**src/rtl/stopwatch_timer_ctrl.sv**
```systemverilog
// Stopwatch/timer control path: up/down time counter, IDLE/RUN/HOLD/DONE FSM,
// optional lap-capture FIFO compiled in when STOPWATCH_LAP_EN is defined.
module stopwatch_timer_ctrl #(
  parameter int WIDTH     = 16,
  parameter int MAX_COUNT = 5999,
  parameter int LAP_DEPTH = 4
) (
  input  logic             clk,
  input  logic             rst_n,
  input  logic             tick,
  input  logic             start_btn,
  input  logic             stop_btn,
  input  logic             clear_btn,
  input  logic             mode_btn,
  input  logic             lap_btn,
  input  logic             load,
  input  logic [WIDTH-1:0] preset,
  input  logic             lap_rd,
  output logic [WIDTH-1:0] count,
  output logic             running,
  output logic             dir,
  output logic             expired,
  output logic             wrapped,
  output logic [WIDTH-1:0] lap_data,
  output logic             lap_valid,
  output logic             lap_full,
  output logic             lap_ovf
);

  typedef enum logic [1:0] {IDLE = 2'd0, RUN = 2'd1, HOLD = 2'd2, DONE = 2'd3} state_t;

  localparam logic [WIDTH-1:0] MAX_C = WIDTH'(MAX_COUNT);

  state_t           state_r, state_n;
  logic [WIDTH-1:0] count_r, count_n;
  logic             dir_r, dir_n;
  logic             running_r, expired_r, wrapped_r, expired_n, wrapped_n;
  logic             push_s, flush_s;

  // Next-state, counter and command decode
  always_comb begin
    state_n   = state_r;
    count_n   = count_r;
    dir_n     = dir_r;
    expired_n = 1'b0;
    wrapped_n = 1'b0;
    push_s    = 1'b0;
    flush_s   = 1'b0;
    case (state_r)
      RUN: begin
        push_s = lap_btn;
        if (stop_btn) begin
          state_n = HOLD;
        end else if (tick) begin
          if (dir_r) begin
            if (count_r == MAX_C) begin
              count_n   = '0;
              wrapped_n = 1'b1;
            end else begin
              count_n = count_r + WIDTH'(1);
            end
          end else begin
            count_n = count_r - WIDTH'(1);
            if (count_r == WIDTH'(1)) begin
              state_n   = DONE;
              expired_n = 1'b1;
            end else begin
              state_n = RUN;
            end
          end
        end else begin
          state_n = RUN;
        end
      end
      IDLE, HOLD, DONE: begin
        // clear > load > mode > start; a countdown from zero never starts
        if (clear_btn) begin
          count_n = '0;
          state_n = IDLE;
          flush_s = 1'b1;
        end else if (load) begin
          count_n = (preset > MAX_C) ? MAX_C : preset;
          state_n = IDLE;
        end else if (mode_btn) begin
          dir_n = ~dir_r;
        end else if (start_btn && (state_r != DONE) && (dir_r || (count_r != '0))) begin
          state_n = RUN;
        end else begin
          state_n = state_r;
        end
      end
      default: state_n = IDLE;
    endcase
  end

  // State and counter registers
  always_ff @(posedge clk or negedge rst_n) begin
    if (!rst_n) begin
      state_r   <= IDLE;
      count_r   <= '0;
      dir_r     <= 1'b1;
      running_r <= 1'b0;
      expired_r <= 1'b0;
      wrapped_r <= 1'b0;
    end else begin
      state_r   <= state_n;
      count_r   <= count_n;
      dir_r     <= dir_n;
      running_r <= (state_n == RUN);
      expired_r <= expired_n;
      wrapped_r <= wrapped_n;
    end
  end

  assign count   = count_r;
  assign running = running_r;
  assign dir     = dir_r;
  assign expired = expired_r;
  assign wrapped = wrapped_r;

`ifdef STOPWATCH_LAP_EN
  localparam int AW = (LAP_DEPTH > 1) ? $clog2(LAP_DEPTH) : 1;
  localparam logic [AW:0] DEPTH_C = (AW+1)'(LAP_DEPTH);

  logic [WIDTH-1:0] mem_r [LAP_DEPTH];
  logic [AW-1:0]    wr_ptr_r, rd_ptr_r;
  logic [AW:0]      occ_r, occ_n;
  logic [WIDTH-1:0] lap_data_r, head_n;
  logic             lap_valid_r, lap_full_r, lap_ovf_r;
  logic             full_s, pop_s, push_ok_s;

  // FIFO occupancy and registered-head lookahead
  always_comb begin
    full_s    = (occ_r == DEPTH_C);
    pop_s     = lap_rd && (occ_r != '0);
    push_ok_s = push_s && (!full_s || pop_s);
    occ_n     = occ_r + (AW+1)'(push_ok_s) - (AW+1)'(pop_s);
    if (pop_s && (occ_r > (AW+1)'(1))) begin
      head_n = mem_r[rd_ptr_r + AW'(1)];
    end else if (push_ok_s && ((occ_r == '0) || pop_s)) begin
      head_n = count_r;
    end else begin
      head_n = lap_data_r;
    end
  end

  // FIFO storage
  always_ff @(posedge clk) begin
    if (push_ok_s) begin
      mem_r[wr_ptr_r] <= count_r;
    end
  end

  // FIFO pointers, flags and head register
  always_ff @(posedge clk or negedge rst_n) begin
    if (!rst_n) begin
      wr_ptr_r    <= '0;
      rd_ptr_r    <= '0;
      occ_r       <= '0;
      lap_data_r  <= '0;
      lap_valid_r <= 1'b0;
      lap_full_r  <= 1'b0;
      lap_ovf_r   <= 1'b0;
    end else if (flush_s) begin
      wr_ptr_r    <= '0;
      rd_ptr_r    <= '0;
      occ_r       <= '0;
      lap_data_r  <= '0;
      lap_valid_r <= 1'b0;
      lap_full_r  <= 1'b0;
      lap_ovf_r   <= 1'b0;
    end else begin
      if (push_ok_s) begin
        wr_ptr_r <= wr_ptr_r + AW'(1);
      end
      if (pop_s) begin
        rd_ptr_r <= rd_ptr_r + AW'(1);
      end
      if (push_s && !push_ok_s) begin
        lap_ovf_r <= 1'b1;
      end
      occ_r       <= occ_n;
      lap_data_r  <= head_n;
      lap_valid_r <= (occ_n != '0);
      lap_full_r  <= (occ_n == DEPTH_C);
    end
  end

  assign lap_data  = lap_data_r;
  assign lap_valid = lap_valid_r;
  assign lap_full  = lap_full_r;
  assign lap_ovf   = lap_ovf_r;
`else
  logic unused_s;
  assign unused_s  = ^{lap_btn, lap_rd, push_s, flush_s};
  assign lap_data  = '0;
  assign lap_valid = 1'b0;
  assign lap_full  = 1'b0;
  assign lap_ovf   = 1'b0;
`endif

endmodule

```
**config.mk**
```make
export PLATFORM = ihp-sg13g2
export DESIGN_NAME = stopwatch_timer_ctrl
export DESIGN_NICKNAME = d
export VERILOG_FILES = /design/src/rtl/stopwatch_timer_ctrl.sv
export SDC_FILE = /design/constraint.sdc
export NUM_CORES = 1
export LEC_CHECK = 0
export ABC_AREA = 1
export BUFFER_PORTS_ARGS = -buffer_cell sg13g2_buf_2
export CORE_MARGIN = 20
export CORE_UTILIZATION = 48
export CTS_CLUSTER_SIZE = 7
export DETAILED_ROUTE_END_ITERATION = 8
export PLACE_DENSITY_LB_ADDON = 0.1
export SYNTH_ARGS = -nofsm -noshare
export SYNTH_HDL_FRONTEND = slang
export SYNTH_SLANG_ARGS = --single-unit
```
**constraint.sdc**
```tcl
create_clock -name clk -period 1.3 [get_ports clk]
set_clock_uncertainty 0.2 [all_clocks]
set_input_delay 0.065 -clock clk [delete_from_list [all_inputs] [get_ports clk]]
set_output_delay 0.065 -clock clk [all_outputs]
set_load 0.01 [all_outputs]
```
* Word level (Yosys, flattened, before mapping)
Cells that the tools add are included.
Cells by class: add/sub/neg operators 2, magnitude comparators 1, equality and inequality tests 10, mux-type cells 27, bitwise gates (word level) 3, reductions and logical operators 8
Operators by type and width (number):
- 2-to-1 mux 16 bit | 7
- one-hot mux 16 bit (2 select lines) | 1
- adder 16 x 1 -> 16 bit, second input constant | 1
- equality test 16 x 1 -> 1 bit, second input constant | 1
- equality test 16 x 13 -> 1 bit, second input constant | 1
- > comparator 16 x 13 -> 1 bit, second input constant | 1
- 2-to-1 mux 2 bit | 8
- nonzero test 16 bit | 1
- subtractor 16 x 1 -> 16 bit, second input constant | 1
- 2-to-1 mux 1 bit | 10
- != test 2 bit, second input constant | 3
- equality test 2 x 1 -> 1 bit, second input constant | 2
- equality test 2 bit, second input constant | 2
- one-hot mux 2 bit (2 select lines) | 1
- AND reduction 4 bit | 1
- != test 3 bit, second input constant | 1
- NOT 1 bit | 3
- AND reduction 3 bit | 1
- OR reduction 3 bit | 1
- logical AND 1 bit | 2
- logical NOT 2 bit | 1
- logical OR 1 bit | 1
Storage, ports and cells: register bits 22, input port bits 26, output and inout bits 39, word-level logic and storage cells 57

* Depth between registers and ports, before layout
Gate-level depths: netlist (run 1).
depth after elaboration 9, depth in mapped cells 11, gate-level depth less buffers 10

* Worst setup path before layout (run 1)
OpenSTA, ideal clock, no wires.
path kind reg-to-reg, start register count_r[0], in the netlist count[0], end register count_r[15], in the netlist count[15], library setup time 0.119 ns, arrival 1.086 ns, data required time 0.981 ns, setup slack -0.105 ns, stages on the path, launching flop included 10, path buffers 0, period minus slack after synthesis 1.405 ns, path through dfrbpq_1 > nand2_2 > nor2_2 > nand4_1 > nor3_2 > nand4_1 > nand2_1 > nand2_1 > nand2b_1 > nor2b_2
Between the ends: longest elaborated chain between the ends 6, elaborated cells on any way between the ends 8, those cells by class add/sub: 2; eq/ne: 1; mux: 5
RTL lines:
- start, declared | line 35 | logic [WIDTH-1:0] count_r, count_n;
- start signal, assigned | line 107 | count_r <= count_n;
- adder 16 x 1 -> 16 bit or equality test 16 x 13 -> 1 bit (tied branches) | line 60, 56
- 2-to-1 mux 16 bit | line 56 | if (count_r == MAX_C) begin
- 2-to-1 mux 16 bit * | line 55 | if (dir_r) begin
- 2-to-1 mux 16 bit * | line 54 | end else if (tick) begin
- 2-to-1 mux 16 bit * | line 52 | if (stop_btn) begin
- one-hot mux 16 bit (2 select lines) * | line 49 | case (state_r)
Mark *: on every way between the ends. The rest lies on a longest branch, timed or not. The select of a mux whose other input is x is not followed. A chain may end at the register's enable or synchronous reset.

* Worst setup path after layout (run 1)
start register count_r[2], in the netlist count[2], end register count_r[12], in the netlist count[12]
Same word-level chain as after synthesis.

==> results of run 1 <==
## kinds of logic (layout without fill, tap and decap cells)
group / count (synthesis) / after routing / share of synthesized area (%)
xor+xnor: 7 / 7 / 3.180
simple gates: 126 / 126 / 33.56
compound gates: 57 / 57 / 16.69
flops: 22 / 22 / 33.73
buf+inv: 57 / 181 / 12.04
other cells: 1 / 19 / 0.2272
mux: 1 / 1 / 0.5679
## metal layers
metal   vias to the layer above  part of all wire, %
Metal1                     1154                    -
Metal2                      949                   52
Metal3                       70                   44
Metal4                        0                  4.6
Metal5                        -                    0
## per-stage QoR
stage	area (µm²)	power, mW
detailed placement	4059	1.947
floorplan	3335	1.618
global route	4581	2.509
global placement	4059	1.937
finish	4581	2.361
CTS	4498	2.331
## critical path, cell delays in order, from the launching register on
cell and delay (ps):
dfrbpq_2 200, nand2_2 60, nor2_2 70, nand4_1 160, nor3_2 140, buf_1 110
nand2_2 60, nor2_2 90, nand3b_1 90, nand2_1 60, nand2_1 40, nand2_1 40
## cell type report
class / count / share of cell area [%]
clock buffer: 6 / 1.743
clock inverter: 2 / 0.2376
timing repair buffer: 139 / 27.41
inverter: 34 / 4.238
sequential: 22 / 23.80
multi-input combinational: 191 / 39.56
tie: 19 / 3.010
## where the power goes
group	internal [mW]	switching, mW
clock network	0.155	0.168
logic	0.395	0.536
registers	1.06	0.0495
total	1.61	0.753
## synth_stat cells, types with 5 or more instances
cell type / number / share of area (%)
inv_1: 32 / 5.5
a22oi_1: 5 / 1.7
a21oi_1: 28 / 8.0
nand4_1: 6 / 2.0
o21ai_1: 22 / 6.2
nor2_1: 24 / 5.5
nand2b_1: 9 / 2.6
nor3_1: 7 / 2.0
dfrbpq_1: 22 / 34
nor2b_1: 6 / 1.7
xnor2_1: 7 / 3.2
buf_1: 20 / 4.5
nand3_1: 16 / 4.5
nand2_1: 43 / 9.8
## how the worst max path moves through the flow
stage	startpoint	end	slack (ps)	cells past startpoint
floorplan	count[0]	count[15]	-70	9
global placement	count[7]	count[10]	-160	9
detailed placement	count[7]	count[10]	-160	9
CTS	count[4]	count[15]	-70	8
global route	count[2]	count[12]	-220	11
finish	count[2]	count[12]	-130	11
## flip-flops by register name, indices dropped and copies added, names as in the netlist
signal / flops
wrapped: 1
state_r: 2
running: 1
dir: 1
expired: 1
count: 16
## timing repair
item	4_1_cts	5_1_grt
endpoints found under the setup margin	15	19
hold buffers	16	0
pin swaps	9	8
cloned	0	0
gates resized for setup	12	17
setup buffers	8	4
endpoints found under the hold margin	20	0
==> impl_metrics.env, run 1 <==
export IMPL_leakagePower_nw=125.9
export IMPL_grt_setup_unrepaired="true"
export IMPL_drc=0
export IMPL_grt_first_pass_wirelength_um=13630
export IMPL_cp_arrival_ps=1320
export IMPL_insertion_delay_ps=200
export IMPL_ys_flop_type="dfrbpq_1"
export IMPL_via_per_inst=5.262
export IMPL_wl_metal3_um=3803
export IMPL_final_cell_mix="68 x buf_1, 56 x buf_2, 39 x nand2_1"
export IMPL_portBuffers=43
export IMPL_syn_avg_cell_area_um2=11.79
export IMPL_max_freq_ghz=0.7007
export IMPL_min_delay_start="preset[7]"
export IMPL_power_density_nw_per_um2=515.3
export IMPL_finalHoldViolCount=1
export IMPL_taps=0
export IMPL_max_cap_viol_count=0
export IMPL_slew_viol_final=0
export IMPL_timing_final_ws_setup_ps=-127.2
export IMPL_clock_sinks=22
export IMPL_cts_root_buffer="buf_4"
export IMPL_ff2ff_path_depth=11
export IMPL_first_pass_iters=4
export IMPL_r2r_start="count[2]"
export IMPL_place_ws_ps=-157.0
export IMPL_dr_wl_metal4_um=401
export IMPL_criticalPathCategory="reg2reg"
export IMPL_worstHoldEndpoint="count[7]"
export IMPL_violations="hold timing, setup timing"
export IMPL_metal3_usage_pct=13.29
export IMPL_worst_slew_pin_slew_ps=257.6
export IMPL_synthCells=271
export IMPL_busiest_layer="Metal2"
export IMPL_wirelength_um=8699
export IMPL_multi_input_area_um2=1813
export IMPL_endpoint_kind="flop"
export IMPL_drt_metal2_wl_um=4494
export IMPL_grt_max_degree=9
export IMPL_yosysWarningCount=1
export IMPL_die_w_um=121.6
export IMPL_routabilityCongestion=0.5504
export IMPL_yosysUniqueCellTypes=30
export IMPL_grt_pass1_vias=2183
export IMPL_clock_path_buffers=2
export IMPL_die_area_um2=14780
export IMPL_vias=2173
export IMPL_critical_path_required_ps=1190
export IMPL_register_area_um2=1090
export IMPL_cts_made_buffers=5
export IMPL_setup_violations=13
export IMPL_min_path_cells=5
export IMPL_ys_seq_elements=22
export IMPL_n_antenna_cell=0
export IMPL_die_h_um=121.6
export IMPL_reg2reg_to="count[12]"
export IMPL_grt_metal2_usage_pct=21.31
export IMPL_syn_area_um2=3195
export IMPL_overflow=0
export IMPL_relSlewSlack_pct=89.73
export IMPL_synth_yosys_seq_area_share_pct=33.73
export IMPL_start_util_pct=52.10
export IMPL_htree_levels=2
export IMPL_wl_per_cell_um=21.06
export IMPL_clkTransAtPathRegs_ps=50
export IMPL_grt_usage_pct=8.409
export IMPL_io_pins=65
export IMPL_area_growth_pct=43.38
export IMPL_post_route_util_pct=74.70
export IMPL_crit_fanout=3
export IMPL_status="finished with violations"
export IMPL_nets=438
export IMPL_irDropWorstVdd_mv=6.060
export IMPL_antenna_found_initial=0
export IMPL_final_fill_count=289
export IMPL_post_route_period_util_pct=109.8
export IMPL_timing_setup_tns_ps=-818.9
export IMPL_cts_tree="done"
export IMPL_min_period_ps=1427
export IMPL_postRouteAntennaNets=0
export IMPL_drv_fanout=0
export IMPL_layout_commonest_cell="buf_1"
export IMPL_dp_cells=380
export IMPL_start_kind="flop"
export IMPL_metal4_usage_pct=0
export IMPL_fin_cells=413
export IMPL_hp_class="in2reg"
export IMPL_drive_above_1_share_pct=24.21
export IMPL_core_um2=6133
export IMPL_holdWs_ps=-6.029
export IMPL_dp_hpwl_um=6781
export IMPL_r2r_setup_slack_ps=-130
export IMPL_core_rowCount=20
export IMPL_drtIter0Drc=111
No activity file was read; power rests on OpenSTA's default activity.
==> run 2: changes to the inputs <==
- REMOVE_ABC_BUFFERS: unset -> 1
==> run 2 against run 1 <==
The flow finishes with violations (setup timing). Non-clock buffer count up 9. Global-route usage about the same. Final cell count up 1.9%. Critical path depth down 2. Highest routed layer unchanged.
==> impl_metrics.env, run 2 (same netlist as run 1, synthesis figures left out) <==
export IMPL_dp_hpwl_um=6920
export IMPL_clkTransAtPathRegs_ps=50
export IMPL_min_period_ps=1411
export IMPL_dr_wl_metal4_um=608
export IMPL_finalHoldViolCount=0
export IMPL_place_ws_ps=-107.1
export IMPL_crit_fanout=3
export IMPL_insertion_delay_ps=190
export IMPL_cts_made_buffers=5
export IMPL_wl_per_cell_um=21.17
export IMPL_die_area_um2=14780
export IMPL_grt_usage_pct=8.417
export IMPL_p_int_mw=1.607
export IMPL_max_cap_viol_count=0
export IMPL_post_route_period_util_pct=108.5
export IMPL_worst_slew_pin_slew_ps=233.1
export IMPL_n_antenna_cell=0
export IMPL_p_sw_share_pct=32.45
export IMPL_register_area_um2=1087
export IMPL_endpoint_kind="flop"
export IMPL_layout_commonest_cell="buf_1"
export IMPL_antenna_found_initial=0
export IMPL_holdWs_ps=7.246
export IMPL_power_frac_seq_pct=46.4
export IMPL_start_kind="flop"
export IMPL_htree_levels=2
export IMPL_grt_setup_unrepaired="true"
export IMPL_leakagePower_nw=117.7
export IMPL_cp_cell_sequence="nand2_2 -> nor2_2 -> nand4_1 -> nor3_2 -> nand4_1 -> nand2_1 -> nand2_1 -> nand2b_1 -> nor2b_2"
export IMPL_hp_class="in2reg"
export IMPL_max_freq_ghz=0.7089
export IMPL_overflow=0
export IMPL_final_cell_mix="76 x buf_1, 53 x buf_2, 34 x nand2_1"
export IMPL_criticalPathCategory="reg2reg"
export IMPL_core_um2=6133
export IMPL_postRouteAntennaNets=0
export IMPL_worst_path_max_delay_cell="dfrbpq_2"
export IMPL_p_sw_mw=0.7722
export IMPL_largest_reg_flops=16
export IMPL_start_util_pct=52.10
export IMPL_first_pass_iters=4
export IMPL_via_per_inst=5.261
export IMPL_power_density_nw_per_um2=505.4
export IMPL_fin_cells=421
export IMPL_dp_cells=380
export IMPL_setup_violations=15
export IMPL_clock_path_buffers=2
export IMPL_taps=0
export IMPL_io_pins=65
export IMPL_power_mw=2.380
export IMPL_drtIter0Drc=102
export IMPL_p_clk_share_pct=12.9
export IMPL_relSlewSlack_pct=90.70
export IMPL_slew_viol_final=0
export IMPL_top_layer="Metal4"
export IMPL_grt_max_degree=9
export IMPL_wl_metal3_um=3765
export IMPL_core_rowCount=20
export IMPL_violations="setup timing"
export IMPL_vias=2215
export IMPL_max_stage_delay_ps=210
export IMPL_critical_path_required_ps=1170
export IMPL_nets=447
export IMPL_grt_first_pass_wirelength_um=13750
export IMPL_drv_fanout=0
export IMPL_grt_pass1_vias=2190
export IMPL_status="finished with violations"
export IMPL_drive_above_1_share_pct=25.89
export IMPL_routabilityCongestion=0.5517
export IMPL_die_h_um=121.6
export IMPL_wirelength_um=8913
export IMPL_combPwrFrac_pct=40.6
export IMPL_cp_arrival_ps=1280
export IMPL_irDropWorstVdd_mv=5.384
export IMPL_portBuffers=43
export IMPL_drc=0
export IMPL_cts_root_buffer="buf_4"
export IMPL_die_w_um=121.6
export IMPL_timing_final_ws_setup_ps=-110.7
export IMPL_cts_tree="done"
export IMPL_final_fill_count=293
export IMPL_clock_sinks=22
export IMPL_drt_metal2_wl_um=4539
export IMPL_multi_input_area_um2=1862
export IMPL_area_growth_pct=47.36
==> run 2: stage by stage <==
step                utilization, %  area [µm²]  setup TNS (ps)
floorplan                        -        3133           -3093
global placement             66.04        4050          -378.3
detailed placement           66.04        4050          -955.6
CTS                          74.79        4587          -496.2
global route                 76.78        4708           -2392
finish                       76.78        4708          -906.1
==> run 2: layer usage <==
metal | global-route usage [%] | vias to the layer above
Metal2 | 21.44 | 951
Metal1 | - | 1174
Metal3 | 12.99 | 90
Metal4 | 0.2937 | 0
Metal5 | 0 | -
==> run 2: cell type report <==
| class | instances | area share [%] |
|---|---|---|
| Multi-Input combinational cell | 191 | 39.54 |
| Tie cell | 19 | 2.929 |
| Inverter | 34 | 4.200 |
| Clock buffer | 5 | 1.541 |
| Timing Repair Buffer | 148 | 28.48 |
| Sequential cell | 22 | 23.08 |
| Clock inverter | 2 | 0.2312 |
==> run 2: path summary, 6_finish.rpt <==
check | end | startpoint | cells after the start | slack, ps
setup reg to reg | count[15] | count[1] | 9 | -110
setup / recovery | count[15] | count[1] | 9 | -110
hold reg to reg | count[13] | count[13] | 3 | 210
max in group asynchronous | wrapped | rst_n | 3 | 340
hold / removal | count[10] | preset[10] | 4 | 7
min in group asynchronous | expired | rst_n | 2 | 260
==> run 2: power groups by stage <==
| stage | combinational, mW | clock, mW | sequential, mW |
|---|---|---|---|
| after global placement | 0.819 | 0 | 1.10 |
| after detailed placement | 0.829 | 0 | 1.10 |
| final | 0.967 | 0.308 | 1.10 |
| after CTS | 0.914 | 0.320 | 1.10 |
| after floorplan | 0.385 | 0 | 1.17 |
| after global routing | 1.07 | 0.342 | 1.11 |
==> run 2: worst max-delay path, delay by kind of cell, from the launching register on <==
| family | cells | cell delay (ps) |
|---|---|---|
| and+or+nand+nor | 9 | 880 |
| DFF | 1 | 210 |
==> run 2: what timing repair did <==
| item | in CTS | in global routing |
|---|---|---|
| gates resized for setup | 25 | 18 |
| endpoints found under the hold margin | 20 | 0 |
| hold buffers | 18 | 0 |
| pin swaps | 10 | 11 |
| setup buffers | 10 | 8 |
| setup endpoints to repair | 15 | 19 |
